--- src/rtl/cmd_pkg.sv ---
// Command packet format and shared transmit-frame definitions.
package cmd_pkg;

  localparam int CMD_PKT_W = 48;

  localparam logic [7:0] TX_SOF_DEFAULT = 8'hA5;

  typedef struct packed {
    logic [7:0]  opcode;
    logic [7:0]  arg;
    logic [31:0] payload;
  } cmd_packet_t;

  typedef enum logic [2:0] {
    TX_IDLE    = 3'd0,
    TX_SEND    = 3'd1,
    TX_WAIT_HI = 3'd2,
    TX_WAIT_LO = 3'd3,
    TX_GAP     = 3'd4
  } tx_frame_state_e;

endpackage

--- src/rtl/uart_tx_if.sv ---
// Byte-level handshake between the frame controller and the UART TX core.
interface uart_tx_if;
  logic [7:0] byte_data;
  logic       byte_start;
  logic       byte_busy;

  modport master (output byte_data, output byte_start, input byte_busy);
  modport slave  (input byte_data, input byte_start, output byte_busy);
endinterface

--- src/rtl/uart_tx_frame_ctrl.sv ---
// Frames command packets as SOF + payload (MSB first) + optional XOR checksum
// and feeds them byte by byte to the UART TX core.
//
// state    | meaning
// ---------+----------------------------------------------------------
// IDLE     | waiting for a packet and an idle core; pops on entry exit
// SEND     | byte_start pulse for the byte held in byte_data
// WAIT_HI  | waiting for the core to raise busy (4-cycle timeout)
// WAIT_LO  | core shifting; on busy fall load next byte or end frame
// GAP      | inter-frame idle time, no FIFO pops
module uart_tx_frame_ctrl
  import cmd_pkg::*;
#(
  parameter logic [7:0] SOF_BYTE   = TX_SOF_DEFAULT,
  parameter int         GAP_CYCLES = 16,
  parameter bit         CHK_EN     = 1'b1
) (
  input  logic          clk,
  input  logic          rst_n,
  input  cmd_packet_t   cmd_fifo_rd_data,
  input  logic          cmd_fifo_valid,
  output logic          cmd_fifo_rd_en,
  uart_tx_if.master     tx,
  output logic          busy,
  output logic [15:0]   frames_sent
);

  localparam int N_BYTES = CMD_PKT_W / 8;
  localparam int IDX_W   = $clog2(N_BYTES + 2);
  localparam int GAP_W   = (GAP_CYCLES > 0) ? $clog2(GAP_CYCLES + 1) : 1;

  // Byte index 0 is SOF; payload bytes are 1..N_BYTES; checksum follows.
  localparam logic [IDX_W-1:0] PAY_END  = IDX_W'(N_BYTES);
  localparam logic [IDX_W-1:0] LAST_IDX = IDX_W'(CHK_EN ? N_BYTES + 1 : N_BYTES);

  localparam logic [2:0] S_IDLE    = TX_IDLE;
  localparam logic [2:0] S_SEND    = TX_SEND;
  localparam logic [2:0] S_WAIT_HI = TX_WAIT_HI;
  localparam logic [2:0] S_WAIT_LO = TX_WAIT_LO;
  localparam logic [2:0] S_GAP     = TX_GAP;

  logic [2:0]           state;
  logic [CMD_PKT_W-1:0] shreg;
  logic [IDX_W-1:0]     idx;
  logic [7:0]           chk;
  logic [GAP_W-1:0]     gap_cnt;
  logic [1:0]           tmo;
  logic                 byte_done;
  logic                 last_byte;

  // Pop only from an idle controller with an idle core; held low in reset.
  assign cmd_fifo_rd_en = rst_n & (state == S_IDLE) & cmd_fifo_valid & ~tx.byte_busy;
  assign tx.byte_start  = (state == S_SEND);
  assign busy           = (state != S_IDLE);

  // A byte is finished when busy falls, or when busy never rose within the timeout.
  assign byte_done = ~tx.byte_busy &
                     ((state == S_WAIT_LO) | ((state == S_WAIT_HI) & (tmo == 2'd0)));
  assign last_byte = (idx == LAST_IDX);

  // Frame sequencing, byte loading and checksum accumulation.
  always_ff @(posedge clk or negedge rst_n) begin
    if (!rst_n) begin
      state        <= S_IDLE;
      shreg        <= '0;
      idx          <= '0;
      chk          <= '0;
      gap_cnt      <= '0;
      tmo          <= '0;
      tx.byte_data <= '0;
      frames_sent  <= '0;
    end else if (byte_done) begin
      if (last_byte) begin
        frames_sent <= frames_sent + 16'd1;
        if (GAP_CYCLES == 0) begin
          state <= S_IDLE;
        end else begin
          gap_cnt <= GAP_W'(GAP_CYCLES);
          state   <= S_GAP;
        end
      end else begin
        idx <= idx + 1'b1;
        if (idx < PAY_END) begin
          tx.byte_data <= shreg[CMD_PKT_W-1 -: 8];
          chk          <= chk ^ shreg[CMD_PKT_W-1 -: 8];
          shreg        <= shreg << 8;
        end else begin
          tx.byte_data <= chk;
        end
        state <= S_SEND;
      end
    end else begin
      case (state)
        S_IDLE: begin
          if (cmd_fifo_rd_en) begin
            shreg        <= cmd_fifo_rd_data;
            idx          <= '0;
            chk          <= '0;
            tx.byte_data <= SOF_BYTE;
            state        <= S_SEND;
          end
        end
        S_SEND: begin
          tmo   <= 2'd3;
          state <= S_WAIT_HI;
        end
        S_WAIT_HI: begin
          if (tx.byte_busy) state <= S_WAIT_LO;
          else              tmo   <= tmo - 2'd1;
        end
        S_WAIT_LO: begin
          state <= S_WAIT_LO;
        end
        S_GAP: begin
          gap_cnt <= gap_cnt - 1'b1;
          if (gap_cnt <= GAP_W'(1)) state <= S_IDLE;
        end
        default: state <= S_IDLE;
      endcase
    end
  end

endmodule

--- src/flat_wrapper.sv ---
// flat-port wrapper written by rule: the top's interface ports become plain ports
module uart_tx_frame_ctrl_flat import cmd_pkg::*;
#(
  parameter logic [7:0] SOF_BYTE   = TX_SOF_DEFAULT,
  parameter int         GAP_CYCLES = 16,
  parameter bit         CHK_EN     = 1'b1
)
  (clk, rst_n, cmd_fifo_rd_data, cmd_fifo_valid, cmd_fifo_rd_en, busy, frames_sent, tx_byte_data, tx_byte_start, tx_byte_busy);
  uart_tx_if tx_i ();
  input  logic clk;
  input  logic rst_n;
  input  cmd_packet_t cmd_fifo_rd_data;
  input  logic cmd_fifo_valid;
  output logic cmd_fifo_rd_en;
  output logic busy;
  output logic [15:0] frames_sent;
  output wire logic [$bits(tx_i.byte_data)-1:0] tx_byte_data;
  output wire logic [$bits(tx_i.byte_start)-1:0] tx_byte_start;
  input wire logic [$bits(tx_i.byte_busy)-1:0] tx_byte_busy;
  assign tx_byte_data = tx_i.byte_data;
  assign tx_byte_start = tx_i.byte_start;
  assign tx_i.byte_busy = tx_byte_busy;
  uart_tx_frame_ctrl #(.SOF_BYTE(SOF_BYTE), .GAP_CYCLES(GAP_CYCLES), .CHK_EN(CHK_EN)) u_core (.clk(clk), .rst_n(rst_n), .cmd_fifo_rd_data(cmd_fifo_rd_data), .cmd_fifo_valid(cmd_fifo_valid), .cmd_fifo_rd_en(cmd_fifo_rd_en), .tx(tx_i), .busy(busy), .frames_sent(frames_sent));
endmodule
--- config.mk ---
export PLATFORM = ihp-sg13g2
export DESIGN_NAME = uart_tx_frame_ctrl_flat
export DESIGN_NICKNAME = d
export VERILOG_FILES = /design/src/rtl/cmd_pkg.sv /design/src/rtl/uart_tx_if.sv /design/src/rtl/uart_tx_frame_ctrl.sv /design/src/flat_wrapper.sv
export SDC_FILE = /design/constraint.sdc
export NUM_CORES = 1
export LEC_CHECK = 0
export BUFFER_PORTS_ARGS = -buffer_cell sg13g2_buf_2
export CAP_MARGIN = 10
export CORE_MARGIN = 20
export CORE_UTILIZATION = 57
export CTS_CLUSTER_SIZE = 4
export DETAILED_ROUTE_END_ITERATION = 6
export GPL_ROUTABILITY_DRIVEN = 0
export PLACE_DENSITY_LB_ADDON = 0.05
export SLEW_MARGIN = 20
export SYNTH_ARGS = -nofsm -noshare
export SYNTH_HDL_FRONTEND = slang
export SYNTH_SLANG_ARGS = --single-unit
--- constraint.sdc ---
create_clock -name clk -period 3.1 [get_ports clk]
set_clock_uncertainty 0.15 [all_clocks]
set_input_delay 0.775 -clock clk [delete_from_list [all_inputs] [get_ports clk]]
set_output_delay 0.775 -clock clk [all_outputs]
set_load 0.05 [all_outputs]
==> results of run 1 <==
[synthesized netlist by cell type, types with 2 or more instances]
| master | n |
|---|---|
| nand3b_1 | 10 |
| nand2_1 | 26 |
| nor2_1 | 11 |
| inv_1 | 16 |
| a21o_1 | 5 |
| buf_1 | 4 |
| xor2_1 | 2 |
| buf_8 | 5 |
| a21oi_1 | 8 |
| nor4_1 | 3 |
| xnor2_1 | 17 |
| dfrbpq_1 | 93 |
| nand4_1 | 13 |
| o21ai_1 | 31 |
| and2_1 | 4 |
| nand3_1 | 10 |
| a22oi_1 | 4 |
| nor3_1 | 3 |
| buf_4 | 3 |
| nand2b_1 | 7 |
| and3_1 | 3 |
| buf_16 | 2 |
| buf_2 | 10 |
| or2_1 | 2 |
| mux2_1 | 81 |
[power groups by stage]
stage | logic, W | clock network [W] | registers, W
after CTS | 0.00115 | 0.000690 | 0.00248
after global placement | 0.00112 | 0 | 0.00248
after floorplan | 0.000932 | 0 | 0.00252
final | 0.00115 | 0.000670 | 0.00248
after detailed placement | 0.00115 | 0 | 0.00250
after global routing | 0.00125 | 0.000729 | 0.00252
[cells by family after synthesis]
group	share of synthesized area
xor+xnor	0.0339
mux	0.181
buf+inv	0.0564
simple gates	0.112
compound gates	0.0566
flops	0.560
[final timing paths]
kind                                                 endpoint                               start  cells past startpoint
max                                            cmd_fifo_rd_en                               rst_n                      4
min                        u_core.frames_sent[15]$_DFFE_PN0P_  u_core.frames_sent[15]$_DFFE_PN0P_                      1
max reg2reg                      u_core.shreg[37]$_DFFE_PN0P_         u_core.state[2]$_DFFE_PN0P_                      7
min reg2reg                u_core.frames_sent[15]$_DFFE_PN0P_  u_core.frames_sent[15]$_DFFE_PN0P_                      1
max in group asynchronous  u_core.tx.byte_data[0]$_DFFE_PN0P_                               rst_n                      6
min in group asynchronous         u_core.shreg[5]$_DFFE_PN0P_                               rst_n                      1
[layer usage]
layer,up-vias,GRT usage
Metal5,-,0
Metal4,2,0
Metal3,47,0.115
Metal2,1292,0.188
Metal1,1619,-
[state kept, by name, indices dropped and copies added, names as in the netlist]
name and flops:
u_core.chk 8, u_core.frames_sent 16, u_core.gap_cnt 5, u_core.idx 3
u_core.shreg 48, u_core.state 3, u_core.tmo 2, u_core.tx.byte_data 8
[cell type report]
| type | count | area (um^2) |
|---|---|---|
| Clock buffer | 17 | 392 |
| Clock inverter | 3 | 16.3 |
| Fill cell | 637 | 4330 |
| Inverter | 16 | 87.1 |
| Multi-Input combinational cell | 245 | 3120 |
| Sequential cell | 93 | 4560 |
| Timing Repair Buffer | 117 | 998 |
[stage by stage]
| step | power (W) | hold WS [ns] |
|---|---|---|
| after floorplan | 0.00345 | 0.118 |
| after global placement | 0.00360 | 0.120 |
| after detailed placement | 0.00365 | 0.122 |
| after CTS | 0.00432 | 0.132 |
| after global routing | 0.00449 | 0.154 |
| final | 0.00430 | 0.131 |
==> results by group, run 1 <==
Run status
  – Outcome: complete, but fails checks
  – Failing checks: max-fanout violations

Timing
  – Setup Viol. Count Final: 0
  – Post-route setup TNS: 0 ns
  – Final Critical Period: 2.50 ns
  – Final critical-path share of the clock period: 0.806
  – Max-fanout violation count: 1
  – RSZ-0062 raised after global routing: false
  – Final worst setup slack: 0.601 ns
  – Hold Violations, Final: 0
  – Pin slew with the least headroom to its limit: between 0.5 and 0.6 ns
  – F_max: about 400 MHz
  – Slew Limit Headroom: 0.780
  – Slew Viols, Final: 0

Clock tree
  – Clock Latency Late Sink: 0.33 ns
  – CTS Buffer Depth: 2
  – H-tree lvl count: 4
  – Sinks on Clock Net: between 90 and 100
  – Number of cells upsized or downsized after cts: 0
  – CTS tree: built
  – Hold Buf Count CTS: 0
  – Clock Tree Root: buf_4
  – Worst-path clk slew: 0.03 ns
  – CTS Buf Count: 17
  – Setup bufs post-CTS: 0

Die
  – Die W: around 160 um
  – Die area: 25400 um^2
  – Core area: 13500 um^2
  – Die Ht: 159 um
  – Row Count: 30
  – Initial Util: 0.603
  – Tap cells: 0
  – Io pins: 79

Detailed routing
  – DR top layer: Metal5
  – Vias per inst: 6.03
  – DR WL Metal3: 5810 um
  – Final WL: 13200 um
  – Pre-Repair DR Iteration Count: 4
  – Antenna viol nets, final: 0
  – Via count: 2960
  – Starting DRT DRC Count: 131
  – Drt drc: 0
  – Metal4 routed WL: 255 um
  – Routed Metal2 length: 7130 um
  – Wire per inst: 26.9 um

Global routing
  – Total track usage: 0.0736
  – First-pass GRT wire length: 21300 um
  – Vias in the first global route: 3283
  – Congestion Overflow GR: 0
  – Antenna violations before repair: 0
  – Largest net degree at the start of global routing: 17

Power and ir drop
  – Combinational share of power: 0.267
  – Clock power frac: 0.156
  – Net Switching: around 0.0010 W
  – Sequential power share: 0.577
  – Internal power: 0.00326 W
  – Maximum vdd ir drop: around 7.5 mV
  – Pwr dens: approximately 470 nW/um^2
  – Sw Ratio: 0.242
  – Leakage power: 327 nW

Worst setup path
  – Worst Path Required: ~2.2 ns
  – Slowest stage delay, CP: 0.32 ns
  – Critical-path cell list: buf_2 -> nand3b_1 -> nor2_1 -> buf_2
  – Worst Path Buf+Inv: 2
  – Most Frequent Cell on Critical Path: buf_2
  – Setup crit end kind: primary output
  – Critical Path Source Type: input pin
  – Worst path slowest cell: nor2_1
  – Critical path class: input pin to primary output
  – Peak fanout along the critical path: 6
  – Top Family by Delay on Critical Path: simple AND/OR/NAND/NOR gates
  – Reg2Reg Setup Slack: 1.15 ns
  – Worst Path Arrival: approximately 1.6 ns

Placement
  – HPWL Detailed: 10400 um
  – Port bufs: 78
  – DP Area: 8760 um^2
  – # placed instances: around 470
  – Dpl ws: 0.568 ns

Finish
  – Commonest non-fill, non-tap cell in the layout: dfrbpq_1
  – Post-route cell area: 9170 um^2
  – Area Overhead vs Synth: 12.7%
  – Final std cells w/o fill: 491
  – Final Util: 0.679
  – Final nets: 542
  – Ratio of cells with drive above 1 in the final layout: 0.202
  – Commonest cells after routing, fill and taps aside: 93 x dfrbpq_1, 81 x mux2_1, 78 x buf_2, 38 x buf_1, 31 x o21ai_1
  – Antenna cells: 0

Yosys
  – Seq/Total Area, Yosys: 0.560
  – Area leader, netlist: dfrbpq_1
  – Avg Cell Area, Syn: 21.5 um^2
  – Top-area cell type share of the netlist area: 0.560
  – Netlist Area Pre-Place: between 8000 and 9000 um^2
  – Syn Inst Count: 378
  – Main flop type after synthesis: dfrbpq_1
  – Register bit total from synthesis: 93
  – Yosys cell types: 30
  – Synth area leaders: dfrbpq_1 56%, mux2_1 18%, o21ai_1 3.5%
  – Syn. warnings: 1
  – Net count after synthesis: 430

Job
  – Maxcap violations: 0

Worst hold path
  – Hold Crit Class: flop to flop
No activity file was read; power rests on OpenSTA's default activity.
==> run 2, diff against run 1 <==
Settings changed: CORE_UTILIZATION 57 to 56.
Clock period 3.1 ns to 2.6 ns, I/O delays scaled along.
==> run 2 against run 1 <==
Compared with the run above: the flow still finishes with violations (max-fanout violations); flip-flop and latch count is the same; cell area barely moved; via count shrank 1.1%; count of clock-buffer cells in the layout did not move; power up 19%; combinational power increased by 18%; wire length shrank 3.6%; global-route usage fell by 0.45 points; sequential share of layout area hardly changed; die area up 1.3%; critical endpoint unchanged.
==> results by group, run 2 (synthesized netlist as in run 1, its figures left out) <==
Worst setup path
  – Reg-to-Reg End: u_core.shreg[8]$_DFFE_PN0P_ (was u_core.shreg[37]$_DFFE_PN0P_)
  – Peak fanout along the critical path: 6 (unchanged)
  – Reg2Reg Setup Slack: 0.80 ns (was 1.15 ns)
  – Setup crit end kind: primary output (unchanged)
  – R2R cell count: 7 (unchanged)
  – Worst reg2reg startpoint: u_core.state[2]$_DFFE_PN0P_ (unchanged)
  – Worst Path Arrival: 1.34 ns (was 1.57 ns)
  – Critical Path Source Type: input pin (unchanged)
  – Critical path class: input pin to primary output (unchanged)
  – Worst Path Required: 1.80 ns (was 2.17 ns)

Clock tree
  – Sinks on Clock Net: 93 (unchanged)
  – Setup bufs post-CTS: 0 (unchanged)
  – Hold Buf Count CTS: 0 (unchanged)
  – Worst-path clk slew: 0.03 ns (about the same)
  – Clock Latency Late Sink: 0.33 ns (about the same)
  – H-tree lvl count: 4 (unchanged)
  – CTS Buf Count: 17 (unchanged)
  – CTS Buffer Depth: 2 (unchanged)
  – CTS tree: built (unchanged)
  – Clock Tree Root: buf_4 (unchanged)
  – Number of cells upsized or downsized after cts: 0 (unchanged)

Finish
  – Max FFs per register: 48 (unchanged)
  – Ratio of cells with drive above 1 in the final layout: 0.203 (was 0.202)
  – Biggest register: u_core.shreg (unchanged)
  – Final nets: 543 (was 542)
  – Antenna cells: 0 (unchanged)
  – Commonest cells after routing, fill and taps aside: 93 x dfrbpq_1, 81 x mux2_1, 79 x buf_2, 38 x buf_1, 31 x o21ai_1 (was 93 x dfrbpq_1, 81 x mux2_1, 78 x buf_2, 38 x buf_1, 31 x o21ai_1)
  – Commonest non-fill, non-tap cell in the layout: dfrbpq_1 (unchanged)
  – Fill count: 678 (was 637)
  – Top flop regs: u_core.shreg (48), u_core.frames_sent (16) (unchanged)
  – Final Util: 0.653 (was 0.679)
  – Area Overhead vs Synth: 12.8% (was 12.7%)

Detailed routing
  – Wire per inst: 25.9 um (was 26.9 um)
  – Vias per inst: 5.95 (was 6.03)
  – Antenna viol nets, final: 0 (unchanged)
  – Starting DRT DRC Count: 121 (was 131)
  – Final WL: 12700 um (was 13200 um)
  – Drt drc: 0 (unchanged)
  – Pre-Repair DR Iteration Count: 4 (unchanged)
  – Via count: 2927 (was 2960)

Die
  – Row Count: 31 (was 30)
  – Die W: 161 um (was 159 um)
  – Initial Util: 0.578 (was 0.603)
  – Die area: 25800 um^2 (was 25400 um^2)
  – Core area: 14100 um^2 (was 13500 um^2)
  – Tap cells: 0 (unchanged)
  – Io pins: 79 (unchanged)
  – Die Ht: 161 um (was 159 um)

Timing
  – Slew Limit Headroom: 0.848 (was 0.780)
  – Slew Viols, Final: 0 (unchanged)
  – Setup Viol. Count Final: 0 (unchanged)
  – F_max: 466 MHz
  – Hold Violations, Final: 0 (unchanged)
  – Max-fanout violation count: 1 (unchanged)
  – WHS: 0.127 ns (was 0.131 ns)
  – Post-route setup TNS: 0 ns (unchanged)
  – Final critical-path share of the clock period: 0.825
  – RSZ-0062 raised after global routing: false (unchanged)
  – Final Critical Period: 2.14 ns
  – Pin slew with the least headroom to its limit: 0.380 ns (was 0.553 ns)

Global routing
  – Vias in the first global route: 3161 (was 3283)
  – Total track usage: 0.0691 (was 0.0736)
  – First-pass GRT wire length: 20300 um (was 21300 um)
  – Largest net degree at the start of global routing: 17 (unchanged)
  – Antenna violations before repair: 0 (unchanged)
  – Congestion Overflow GR: 0 (unchanged)

Worst hold path
  – Min-Delay Startpoint: u_core.frames_sent[15]$_DFFE_PN0P_ (unchanged)
  – Hold Crit Class: flop to flop (unchanged)
  – Worst hold stages: 1 (unchanged)
  – Hold endpoint: u_core.frames_sent[15]$_DFFE_PN0P_ (unchanged)

Power and ir drop
  – Sequential power share: 0.577 (about the same)
  – Sw Ratio: 0.239 (was 0.242)
  – Net Switching: 0.00122 W (was 0.00104 W)
  – Pwr dens: 556 nW/um^2 (was 469 nW/um^2)
  – Clock power frac: 0.157 (was 0.156)
  – Internal power: 0.00388 W (was 0.00326 W)
  – Maximum vdd ir drop: 13.7 mV (was 7.54 mV)
  – Leakage power: 365 nW (was 327 nW)
  – Combinational share of power: 0.266 (was 0.267)

Placement
  – Port bufs: 78 (unchanged)
  – HPWL Detailed: 10000 um (was 10400 um)

Run status
  – Outcome: complete, but fails checks (unchanged)
  – Failing checks: max-fanout violations (unchanged)

Job
  – Maxcap violations: 0 (unchanged)
## run 2: changes by cell type in the layout (fill, tap and decap cells not counted), sizes merged
| cell | delta |
|---|---|
| buf | +1 |
## run 2: worst max-delay path by stage
stage                     slack [ns]                            to          from
after global placement          0.33  u_core.shreg[43]$_DFFE_PN0P_  tx_byte_busy
after detailed placement        0.31  u_core.shreg[43]$_DFFE_PN0P_  tx_byte_busy
after global routing            0.35                cmd_fifo_rd_en         rst_n
after floorplan                 0.62                cmd_fifo_rd_en  tx_byte_busy
after CTS                       0.42                cmd_fifo_rd_en         rst_n
final                           0.46                cmd_fifo_rd_en         rst_n
## run 2: final cells by class
| cell class | instances | area [um^2] | share of cell area |
|---|---|---|---|
| clock buffer | 17 | 392 | 0.0427 |
| clock inverter | 3 | 16.3 | 0.00178 |
| inverter | 16 | 87.1 | 0.00949 |
| multi-input combinational | 245 | 3120 | 0.340 |
| sequential | 93 | 4560 | 0.496 |
| timing repair buffer | 118 | 1010 | 0.110 |
## run 2: routing by layer
metal | vias to the layer above | wire, um | track usage | share of wire
Metal3 | 6 | 5600 | 0.110 | 0.44
Metal5 | - | 0 | 0 | 0
Metal4 | 0 | 28 | 0 | 0.0022
Metal1 | 1624 | - | - | -
Metal2 | 1297 | 7100 | 0.173 | 0.56
## run 2: worst max-delay path: stages
cell	delay, ns
buf_2	0.08
nand3b_1	0.13
nor2_1	0.25
buf_2	0.23
## run 2: power groups by stage
stage / clock network, W / logic (W) / registers [W]
detailed placement: 0 / 0.00137 / 0.00297
global route: 0.000870 / 0.00149 / 0.00300
CTS: 0.000822 / 0.00137 / 0.00295
finish: 0.000802 / 0.00136 / 0.00294
global placement: 0 / 0.00134 / 0.00296
floorplan: 0 / 0.00111 / 0.00300
## run 2: through the flow
step	setup slack [ns]	area (um^2)	power (W)	std cells
floorplan	0.621	8130	0.00411	378
global placement	0.329	8770	0.00431	472
detailed placement	0.309	8770	0.00434	472
CTS	0.420	9180	0.00515	492
global route	0.350	9180	0.00535	492
finish	0.456	9180	0.00511	492
==> run 3, diff against run 2 <==
Clock period 2.6 ns to 2.17 ns, I/O delays scaled along.
==> run 3 against run 2 <==
Compared with the run above: the run still ends with max-fanout violations unresolved; power grew 21%; sequential share of layout area shrank 0.44 points; cell area grew 0.89%; largest cell class unchanged; count of clock-buffer cells in the layout is the same; worst setup slack lost 0.22 ns.
==> results by group, run 3 (synthesized netlist as in run 1, its figures left out) <==
Finish
  – Top flop regs: u_core.shreg (48), u_core.frames_sent (16) (unchanged)
  – Max FFs per register: 48 (unchanged)
  – Area Overhead vs Synth: 13.8% (was 12.8%)
  – Biggest register: u_core.shreg (unchanged)
  – Antenna cells: 0 (unchanged)
  – Ratio of cells with drive above 1 in the final layout: 0.212 (was 0.203)
  – Post-route cell area: 9260 um^2 (was 9180 um^2)
  – Final nets: 552 (was 543)
  – Commonest cells after routing, fill and taps aside: 93 x dfrbpq_1, 84 x buf_2, 81 x mux2_1, 41 x buf_1, 31 x o21ai_1 (was 93 x dfrbpq_1, 81 x mux2_1, 79 x buf_2, 38 x buf_1, 31 x o21ai_1)
  – Commonest non-fill, non-tap cell in the layout: dfrbpq_1 (unchanged)

Die
  – Core area: 14100 um^2 (unchanged)
  – Die area: 25800 um^2 (unchanged)
  – Initial Util: 0.578 (unchanged)
  – Die W: 161 um (unchanged)
  – Row Count: 31 (unchanged)
  – Tap cells: 0 (unchanged)
  – Io pins: 79 (unchanged)
  – Die Ht: 161 um (unchanged)

Clock tree
  – CTS Buffer Depth: 2 (unchanged)
  – Setup bufs post-CTS: 0 (unchanged)
  – Clock Latency Late Sink: 0.33 ns (about the same)
  – Clock Tree Root: buf_4 (unchanged)
  – H-tree lvl count: 4 (unchanged)
  – Sinks on Clock Net: 93 (unchanged)
  – Worst-path clk slew: 0.03 ns (about the same)
  – Number of cells upsized or downsized after cts: 0 (unchanged)
  – Hold Buf Count CTS: 0 (unchanged)
  – CTS tree: built (unchanged)
  – CTS Buf Count: 17 (unchanged)

Timing
  – Max-fanout violation count: 1 (unchanged)
  – Setup Viol. Count Final: 0 (unchanged)
  – Final worst setup slack: 0.234 ns (was 0.456 ns)
  – Post-route setup TNS: 0 ns (unchanged)
  – Final critical-path share of the clock period: 0.892
  – Slew Limit Headroom: 0.839 (was 0.848)
  – Pin slew with the least headroom to its limit: 0.404 ns (was 0.380 ns)
  – RSZ-0062 raised after global routing: false (unchanged)
  – Final Critical Period: between 1.5 and 2 ns
  – F_max: about 520 MHz
  – Slew Viols, Final: 0 (unchanged)
  – WHS: 0.139 ns (was 0.127 ns)
  – Hold Violations, Final: 0 (unchanged)

Worst setup path
  – Critical-path cell list: or2_1 -> nand2b_1 -> nor2_1 -> buf_1 -> buf_2 (was buf_2 -> nand3b_1 -> nor2_1 -> buf_2)
  – Worst path slowest cell: dfrbpq_1 (was nor2_1)
  – Setup crit end kind: primary output (unchanged)
  – Critical path class: flop to primary output (was input pin to primary output)
  – Critical Path Source Type: flop (was input pin)
  – Worst Path Required: 1.48 ns (was 1.80 ns)
  – Worst Path Buf+Inv: 2 (unchanged)
  – Worst Path Arrival: 1.24 ns (was 1.34 ns)
  – Top Family by Delay on Critical Path: simple AND/OR/NAND/NOR gates (unchanged)
  – Slowest stage delay, CP: 0.18 ns (was 0.25 ns)
  – Peak fanout along the critical path: 3 (was 6)

Detailed routing
  – Final WL: 13300 um (was 12700 um)
  – Antenna viol nets, final: 0 (unchanged)
  – Via count: 2996 (was 2927)
  – Drt drc: 0 (unchanged)
  – Pre-Repair DR Iteration Count: 4 (unchanged)
  – Vias per inst: 5.98 (was 5.95)
  – Starting DRT DRC Count: 108 (was 121)
  – Wire per inst: 26.5 um (was 25.9 um)

Worst hold path
  – Hold Crit Class: flop to flop (unchanged)

Power and ir drop
  – Maximum vdd ir drop: 11.8 mV (was 13.7 mV)
  – Final Power: 0.00618 W (was 0.00511 W)
  – Leakage power: 361 nW (was 365 nW)
  – Pwr dens: 667 nW/um^2 (was 556 nW/um^2)

Placement
  – HPWL Detailed: 10400 um (was 10000 um)
  – DP Area: 8850 um^2 (was 8770 um^2)
  – Port bufs: 78 (unchanged)
  – Dpl ws: 0.214 ns (was 0.309 ns)

Global routing
  – Vias in the first global route: 3344 (was 3161)
  – Total track usage: 0.0715 (was 0.0691)
  – Antenna violations before repair: 0 (unchanged)
  – First-pass GRT wire length: 21200 um (was 20300 um)
  – Congestion Overflow GR: 0 (unchanged)
  – Largest net degree at the start of global routing: 17 (unchanged)

Run status
  – Outcome: complete, but fails checks (unchanged)
  – Failing checks: max-fanout violations (unchanged)

Job
  – Maxcap violations: 0 (unchanged)
## run 3: changes by cell type in the layout (fill, tap and decap cells not counted)
cell | before | now
buf_4 | 2 | 3
buf_1 | 38 | 41
buf_2 | 79 | 84
## run 3: stage by stage
| stage | cells | util |
|---|---|---|
| 2_1_floorplan | 378 | - |
| 3_3_place_gp | 481 | 0.629 |
| 3_5_place_dp | 481 | 0.629 |
| 4_1_cts | 501 | 0.658 |
| 5_1_grt | 501 | 0.658 |
| 6_report | 501 | 0.658 |
## run 3: area by class of cell
class	instances	area, um^2
flip-flops and latches	93	4560
clock inverters	3	16.3
inverters	16	87.1
clock buffers	17	392
multi-input cells	245	3120
fillers	658	4800
repair buffers	127	1090
## run 3: final timing paths
| check | startpoint | endpoint | cells after the start | slack, ns |
|---|---|---|---|---|
| min in group asynchronous | rst_n | u_core.shreg[3]$_DFFE_PN0P_ | 2 | 0.53 |
| setup / recovery | u_core.state[2]$_DFFE_PN0P_ | cmd_fifo_rd_en | 5 | 0.23 |
| setup reg to reg | u_core.state[0]$_DFFE_PN0P_ | u_core.tx.byte_data[6]$_DFFE_PN0P_ | 7 | 0.50 |
| hold / removal | u_core.frames_sent[12]$_DFFE_PN0P_ | u_core.frames_sent[12]$_DFFE_PN0P_ | 1 | 0.14 |
| max in group asynchronous | rst_n | u_core.shreg[43]$_DFFE_PN0P_ | 5 | 0.68 |
| hold reg to reg | u_core.frames_sent[12]$_DFFE_PN0P_ | u_core.frames_sent[12]$_DFFE_PN0P_ | 1 | 0.14 |
## run 3: per-layer routing
layer / GRT usage / share of wire / vias up / routed length [um]
Metal1: - / - / 1648 / -
Metal3: 0.111 / 0.43 / 22 / 5660
Metal5: 0 / 0 / - / 0
Metal4: 0 / 0.0071 / 0 / 94
Metal2: 0.183 / 0.57 / 1326 / 7500
## run 3: where the power goes
| group | internal (W) | total [W] | switching [W] |
|---|---|---|---|
| clock network | 0.000560 | 0.000972 | 0.000412 |
| logic | 0.000858 | 0.00167 | 0.000814 |
| registers | 0.00326 | 0.00353 | 0.000272 |
## run 3: worst reg2reg max path, stage by stage, from the launching register on
cell and delay (ns):
dfrbpq_1 0.18, buf_1 0.14, a21oi_1 0.18, nor2_2 0.08
buf_2 0.12, buf_1 0.14, o21ai_1 0.36, a21o_1 0.20
